File: config.mk
export PLATFORM = asap7
export DESIGN_NAME = demux8_buf
export DESIGN_NICKNAME = d
export VERILOG_FILES = /design/src/rtl/demux8_buf.sv
export SDC_FILE = /design/constraint.sdc
export NUM_CORES = 1
export LEC_CHECK = 0
export BUFFER_PORTS_ARGS = -buffer_cell BUFx2_ASAP7_75t_R
export CAP_MARGIN = 20
export CORE_MARGIN = 1.5
export CORE_UTILIZATION = 50
export CORNER = BC
export DETAILED_ROUTE_END_ITERATION = 10
export PLACE_DENSITY_LB_ADDON = 0.25
export RECOVER_POWER = 50
export SLEW_MARGIN = 20
export SYNTH_ARGS = -nofsm -noshare
export SYNTH_HDL_FRONTEND = slang
export SYNTH_SLANG_ARGS = --single-unit
File: constraint.sdc
# times in ps, capacitances in fF
create_clock -name clk -period 220 [get_ports clk]
set_input_delay 44 -clock clk [delete_from_list [all_inputs] [get_ports clk]]
set_output_delay 44 -clock clk [all_outputs]
set_load 2 [all_outputs]
File: src/rtl/demux8_buf.sv
// Registered 1-to-8 demultiplexer with per-slot holding registers and consumer acks.
// Optional DEMUX8_OVERWRITE_EN: never stall; writes to full slots set sticky ovf flags.
module demux8_buf #(
    parameter int WIDTH = 32
) (
    input  logic             clk,
    input  logic             rst,
    input  logic             in_valid,
    output logic             in_ready,
    input  logic [WIDTH-1:0] d,
    input  logic [2:0]       s,
    output logic [WIDTH-1:0] y0,
    output logic [WIDTH-1:0] y1,
    output logic [WIDTH-1:0] y2,
    output logic [WIDTH-1:0] y3,
    output logic [WIDTH-1:0] y4,
    output logic [WIDTH-1:0] y5,
    output logic [WIDTH-1:0] y6,
    output logic [WIDTH-1:0] y7,
    output logic [7:0]       y_valid,
    input  logic [7:0]       y_ack
`ifdef DEMUX8_OVERWRITE_EN
    ,
    output logic [7:0]       ovf
`endif
);

    typedef enum logic {
        EMPTY = 1'b0,
        FULL  = 1'b1
    } slot_state_t;

    slot_state_t      r_state [8];
    logic [WIDTH-1:0] r_data  [8];
    logic             w_write;
`ifdef DEMUX8_OVERWRITE_EN
    logic [7:0]       r_ovf;
`endif

    // Accept decision: a slot can take a word when empty or being drained this cycle.
    always_comb begin
        in_ready = 1'b0;
        if (rst) begin
            in_ready = 1'b0;
        end else begin
`ifdef DEMUX8_OVERWRITE_EN
            in_ready = 1'b1;
`else
            in_ready = (r_state[s] == EMPTY) | y_ack[s];
`endif
        end
        w_write = in_valid & in_ready;
    end

    // Per-slot EMPTY/FULL state machines, data capture and overwrite flags.
    always_ff @(posedge clk) begin
        if (rst) begin
            for (int i = 0; i < 8; i++) begin
                r_state[i] <= EMPTY;
                r_data[i]  <= '0;
            end
`ifdef DEMUX8_OVERWRITE_EN
            r_ovf <= 8'h00;
`endif
        end else begin
            for (int i = 0; i < 8; i++) begin
                // A write to a slot dominates a same-cycle ack on it.
                case (r_state[i])
                    EMPTY: begin
                        if (w_write && (s == 3'(i))) begin
                            r_state[i] <= FULL;
                        end else begin
                            r_state[i] <= EMPTY;
                        end
                    end
                    FULL: begin
                        if (w_write && (s == 3'(i))) begin
                            r_state[i] <= FULL;
                        end else if (y_ack[i]) begin
                            r_state[i] <= EMPTY;
                        end else begin
                            r_state[i] <= FULL;
                        end
                    end
                    default: r_state[i] <= EMPTY;
                endcase
                if (w_write && (s == 3'(i))) begin
                    r_data[i] <= d;
                end
`ifdef DEMUX8_OVERWRITE_EN
                if (w_write && (s == 3'(i)) && (r_state[i] == FULL) && !y_ack[i]) begin
                    r_ovf[i] <= 1'b1;
                end
`endif
            end
        end
    end

    always_comb begin
        for (int i = 0; i < 8; i++) begin
            y_valid[i] = (r_state[i] == FULL);
        end
    end

    assign y0 = r_data[0];
    assign y1 = r_data[1];
    assign y2 = r_data[2];
    assign y3 = r_data[3];
    assign y4 = r_data[4];
    assign y5 = r_data[5];
    assign y6 = r_data[6];
    assign y7 = r_data[7];
`ifdef DEMUX8_OVERWRITE_EN
    assign ovf = r_ovf;
`endif

endmodule

# Word level (Yosys, flattened, before mapping)
# Memories as Yosys holds them, arrays and structs flattened.
# Index checks and enable logic that the tools add are counted.
classes:
  order_cmp: 1
  eq_ne: 7
  muxes: 237
  bitwise: 51
  n_reduce_logical: 9
ops:
  columns: ["operator", "n"]
  rows:
  - ["two-way mux 32 bit", 8]
  - ["two-way mux 1 bit", 228]
  - ["bitwise OR 1 bit", 49]
  - ["== test 3 bit (second input constant)", 4]
  - ["logical AND 1 bit", 8]
  - ["== test 3 x 2 -> 1 bit (second input constant)", 2]
  - ["less-than comparator 3 x 4 -> 1 bit (second input constant)", 1]
  - ["binary-select mux 1 bit (select 3 bit)", 1]
  - ["== test 3 x 1 -> 1 bit (second input constant)", 1]
  - ["logical NOT 3 bit", 1]
  - ["AND 1 bit", 1]
  - ["inverter 1 bit", 1]
totals:
  reg_bits: 0
  ramBits: 264
  output_inout_bits: 265
  wordCells: 307
  mem_count: 2
mem_list:
  columns: ["name", "depth", "width", "read_ports", "rd_ports_with_merged_regs", "write_ports", "line", "rtl"]
  rows:
  - ["r_data", 8, 32, 8, 0, 8, "34", "logic [WIDTH-1:0] r_data [8];"]
  - ["r_state", 8, 1, 9, 0, 8, "33", "slot_state_t r_state [8];"]

# Depth between registers and ports, before layout
# Gate-level depths: netlist of the first run.
depth:
  ltp_word: 15
  depth_mapped: 10
  depth_no_buf: 6

# Worst setup path after synthesis of the first run
# OpenSTA, ideal clock, no wires.
synth_path:
  kind: "in2reg"
  startpoint: "input port s[0]"
  endpoint: "memory r_data[2][23] (netlist: r_data[0][87])"
  setup_ps: 15.0
  arrival_time_ps: 221.2
  required_time_ps: 205.0
  setup_slack_ps: -16.2
  path_stages: 8
  n_path_buf: 3
  cell_sequence: "BUFx3 OR4x1 AO32x1 OA211x2 BUFx12f NAND3x2 BUFx2 AO21x2"
synth_rtl:
  columns: ["element", "line", "rtl"]
  rows:
  - ["from (decl)", "11", "input logic [2:0] s,"]
  - ["to (decl)", "34", null]

==> results.cfg, run 1 <==
[sta]
finalHoldViolCount = 0
setup_violations = 133
period_needed_ps = 271.6
relSlewSlack = 0.5599
rsz0062_at_grt = true
fmax_ghz = 3.682
slew_viol_final = 0
worst_slack_ps = -51.58
whs_ps = 5.380
fin_tns_setup_ps = -3538
fin_worst_skew_ps = 3.649
period_share = 1.234
worst_pin_slew_ps = 140.8

[clock_network]
clock-sinks = 264
clk_latency_ps = 74
clk_pin_slew_worst_paths_ps = 12
clk_path_buf_depth = 3
cts_root_buf = BUFx4
cts.htree.levels = 1
cts_inserted_buffers = 30
cts_tree = done

[placed_design]
dp_cells = 1681
gp_congestion = 0.5672
port_buffers = 310
place_area_um2 = 191.8
place_hpwl_mm = 3.208

[run]
drv_cap = 0

[finish]
area_growth_pct = 25.92
antenna_cells = 0
nNetsFinal = 1708
layout-drive-gt1-share = 0.3869
fin_area_um2 = 210.3
n_fill_cell = 1738
final_cells = 1814

[critical_path]
r2r_setup_slack_ps = -39
startpoint_type = flip-flop
path_max_fanout = 2
cp.arrival_ps = 228
crit_type = reg2out
worstReg2RegEnd = r_data[0][35]
r2r_start = r_state[6]
worstRegToRegCells = 12
critPathRequiredTime_ps = 176
end_kind = output pin

[detailed_routing]
num_vias = 13159
drt_first_pass_iters = 4
drtIter0Drc = 232
drc = 0
ant_nets = 0
viasPerCell = 7.254
wirelength_m2_mm = 1.770
wl_m4_um = 593
drt-total-wl_mm = 4.772
dr_wl_m3_mm = 2.205
wl_per_cell_um = 2.631

[floorplanning]
core_um2 = 330.2
ios = 311
die_area_um2 = 452.8
start_util = 0.5059
die_x_um = 21.28
fp.dieH_um = 21.28
rows = 67

[grt]
grt-busiest-layer = M2
m4_usage = 0.04660
grt_use_m2 = 0.2641
grt.overflow.total = 0
grt_use_total = 0.1172
grt_max_degree = 56
first_global_vias = 11831
grt_pass1_wl_mm = 6.785
m3_usage = 0.2307

[pwr]
p_leak_nw = 140.6
powerDensity_nw_per_um2 = 18100
ir_drop_mv = 5.049

[yosys]
synth.area.top_cells = DFFHQNx1, AND4x1, NOR2x1
netlist_instances = 1273
synth.largest_area_cell = DFFHQNx1
ys_warn_count = 1
mappedNetlistNets = 1319
synth_top_area_share = 0.4609
ys_ff_latch = 264
synth.distinct_cells = 26
ys_seq_area_frac = 0.4609
synthesis.area_um2 = 167.0
syn_avg_cell_area_um2 = 0.1312

[worst_hold_path]
hold_class = in2reg
hold_start = y_ack[2]
hold_end = r_state[2]
holdPathStages = 4

[status]
violations = setup timing
status = finished, violations left
## cell usage after synthesis, drive strengths merged
library cell	count
AO32	1
INV	268
AND4	128
NOR2	136
NAND3	4
DFFHQN	264
AO22	64
AO21	194
AND2	8
NAND2	4
OA211	4
NOR3	64
AOI21	4
OR2	4
AND3	5
OA21	3
AO211	3
OR4	4
BUF	111
## worst max-delay path by stage
stage / from / to / slack (ps) / cells past startpoint
2_1_floorplan: s[1] / r_data[0][0] / -8 / 9
3_5_place_dp: s[1] / r_data[0][92] / -36 / 9
3_3_place_gp: s[1] / r_data[0][87] / -35 / 9
5_1_grt: r_state[6] / in_ready / -60 / 6
6_report: r_state[6] / in_ready / -52 / 6
4_1_cts: r_state[6] / in_ready / -56 / 6
## worst max-delay path, stage by stage, from the launching register on
cell      delay, ps
DFFHQNx1         38
AND2x2           18
AO211x2          16
AO32x1           23
OA211x2          30
BUFx6f           14
BUFx6f           12
## layout make-up
cell class,count,area (um2),area share
Clock buffer,49,7.057,0.03355
Inverter,268,11.77,0.05594
Timing Repair Buffer,468,42.57,0.2024
Multi-Input combinational cell,630,67.96,0.3231
Sequential cell,264,76.98,0.3660
Tap cell,134,3.907,0.01858
Clock inverter,1,0.1021,0.0004852
## what timing repair did
item                                    CTS  global route
resized for setup                         6            91
endpoints found under the setup margin   38           184
hold buffers                             43             0
endpoints found under the hold margin   143             0
setup buffers                             4            14
cloned                                    1            23
pin swaps                                 7             8
## metal layers
metal	part of all wire	vias to the layer above
M3	0.46	1022
M7	0	-
M1	-	4912
M4	0.12	212
M2	0.37	7013
M5	0.042	0
M6	0	0
## cells in the final DEF (no fill, tap or decap), types with 3 or more instances in the layout
| cell type | n |
|---|---|
| BUFx2 | 362 |
| INVx1 | 266 |
| DFFHQNx1 | 264 |
| NOR2x1 | 136 |
| AND4x1 | 128 |
| AO21x2 | 100 |
| AO21x1 | 94 |
| AO22x1 | 64 |
| NOR3x1 | 63 |
| BUFx6f | 52 |
| BUFx3 | 41 |
| BUFx8 | 28 |
| BUFx12f | 16 |
| AND2x2 | 7 |
| BUFx4f | 7 |
| BUFx4 | 6 |
| NAND2x1 | 4 |
| OR4x1 | 4 |
| OA211x2 | 4 |
| NAND3x2 | 4 |
| OR2x2 | 4 |
| AOI21x1 | 4 |
| AO211x2 | 3 |
| OA21x2 | 3 |
## stage by stage
step                setup slack [ps]  utilization  total power, W
floorplan                     -7.709            -        0.002229
global placement              -34.68       0.5809        0.002343
detailed placement            -36.00       0.5809        0.002345
CTS                           -56.11       0.6143        0.003751
global route                  -60.32       0.6371        0.003885
finish                        -51.58       0.6371        0.003808
## state kept, by name, summed over array words and instances (netlist names)
register / cells
r_data: 256
r_state: 8
## power by group
group          switching [W]  internal [W]
Combinational       0.000262      0.000210
Sequential         0.0000272       0.00187
Clock               0.000644      0.000791
## kinds of logic (layout without fill, tap and decap cells)
logic type	count (synthesis)	in the layout	synth area share
compound gates	273	273	0.1729
flops	264	264	0.4609
simple gates	357	357	0.2313
buf+inv	379	786	0.1349
(Power assumes the default switching activity.)
==> inputs of run 2 (changes only) <==
Settings changed: REMOVE_ABC_BUFFERS set to 1.
==> run 2 against run 1 <==
Net effect:
- the flow still finishes with violations (setup timing)
- wire length down 4.6%
- critical endpoint unchanged
- non-clock buffer count up 18
- register-to-register slack better by 21 ps
- sequential power about the same
- die area unchanged
- critical path type unchanged
- cell count up 0.94%
- clock skew up 2.9 ps
- clock power up 3%
- sequential share of layout area up 0.17 points
==> results.cfg, run 2 (synthesis gave the netlist of run 1 again) <==
[status]
status = finished, violations left
violations = setup timing

[grt]
grt_max_degree = 53
grt.overflow.total = 0
grt_pass1_wl_mm = 6.727
first_global_vias = 11849
grt_use_total = 0.1150

[placed_design]
place_hpwl_mm = 3.128
place_ws_ps = -35.59
gp_congestion = 0.5560
port_buffers = 310
place_area_um2 = 191.7

[finish]
largest_reg_flops = 256
n_fill_cell = 1725
antenna_cells = 0
layout_commonest_cell = BUFx2
mostFrequentLayoutCells = BUFx2, INVx1, DFFHQNx1
largest-register = r_data
area_growth_pct = 25.34
reg.largest.list = r_data: 256 flops, r_state: 8 flops
nNetsFinal = 1726
utilization = 0.6341
fin_area_um2 = 209.4
layout-drive-gt1-share = 0.3948

[detailed_routing]
wl_m4_um = 592
drt_first_pass_iters = 4
wirelength_m2_mm = 1.712
dr_wl_m3_mm = 2.094
ant_nets = 0
num_vias = 13065
viasPerCell = 7.135
wl_per_cell_um = 2.487
drtIter0Drc = 283
drc = 0
drt-total-wl_mm = 4.553

[sta]
slew_viol_final = 0
rsz0062_at_grt = true
fmax_ghz = 3.598
fin_worst_skew_ps = 6.551
setup_violations = 135
finalHoldViolCount = 0
worst_slack_ps = -57.91
period_share = 1.263
worst_pin_slew_ps = 124.4
relSlewSlack = 0.6112
period_needed_ps = 277.9

[floorplanning]
core_um2 = 330.2
die_x_um = 21.28
rows = 67
die_area_um2 = 452.8
fp.dieH_um = 21.28
start_util = 0.5059
ios = 311

[clock_network]
cts_tree = done
clk_path_buf_depth = 3
cts_root_buf = BUFx4
cts.htree.levels = 1
cts_inserted_buffers = 30
clock-sinks = 264
clk_latency_ps = 76
clk_pin_slew_worst_paths_ps = 12

[critical_path]
end_kind = output pin
cp.arrival_ps = 234
path_max_fanout = 2
max_stage_delay_ps = 39
crit_type = reg2out
worstPathCellList = AND2x2 -> AO211x2 -> AO32x1 -> OA211x2 -> BUFx6f -> BUFx6f
crit_buf_inv = 2
path_delay_family = compound AO/OA/AOI/OAI gates
worst-path-stages = 6
critPathRequiredTime_ps = 176
critical-path-slowest-cell = DFFHQNx1
worstRegToRegCells = 9
critPathMostFrequentCell = BUFx6f
startpoint_type = flip-flop

[worst_hold_path]
holdPathStages = 3
hold_class = in2reg

[pwr]
powerDensity_nw_per_um2 = 18220
ir_drop_mv = 6.092
total_power_w = 0.003814
p_leak_nw = 137.6

[run]
drv_cap = 0
-- run 2: cell count changes in the layout (fill, tap and decap cells not counted), sizes merged --
cell  change
BUF      +18
INV       -1
-- run 2: final timing paths --
kind / start / end / slack [ps]
max reg2reg: r_state[6] / r_data[0][105] / -19
max: r_state[6] / in_ready / -58
min: d[30] / r_data[1][62] / 3
min reg2reg: r_data[1][82] / r_data[1][82] / 43
-- run 2: worst register-to-register path, stage by stage (launching register included) --
cell,delay (ps)
DFFHQNx1,39
AND2x2,18
AO211x2,16
AO32x1,24
OA211x2,31
BUFx3,18
BUFx12f,16
NAND3x2,25
BUFx6f,22
AO21x2,18
-- run 2: final cells by class --
class,instances,area [um2],area share
tap,134,3.907,0.01866
clock buffer,49,7.392,0.03531
timing repair buffer,486,40.81,0.1949
multi-input combinational,630,68.54,0.3274
sequential,264,76.98,0.3677
inverter,268,11.74,0.05606
-- run 2: timing repair --
action,4_1_cts,5_1_grt
setup endpoints to repair,39,153
setup buffers,4,4
hold buffers,71,4
resized for setup,37,34
pin swaps,6,10
endpoints found under the hold margin,241,8
cloned,12,5
-- run 2: per-stage QoR --
step / hold WS (ps) / instances / setup TNS (ps)
global placement: 42.95 / 1683 / -6075
CTS: 0.1215 / 1819 / -1182
floorplan: 38.73 / 1162 / -35598
global route: 0.09121 / 1831 / -2396
finish: 2.532 / 1831 / -1693
detailed placement: 43.09 / 1683 / -6879
-- run 2: per-layer routing --
layer	vias up	share of wire	track usage
M3	984	0.46	0.2255
M1	4944	-	-
M6	0	0	0
M4	207	0.13	0.04235
M2	6930	0.38	0.2684
M7	-	0	0
M5	0	0.034	0.02436
-- run 2: where the power goes --
group / internal [W] / switching, W / leakage (nW)
Combinational: 0.000186 / 0.000250 / 87.9
Sequential: 0.00187 / 0.0000274 / 43.5
Clock: 0.000832 / 0.000645 / 6.22
Total: 0.00289 / 0.000922 / 138
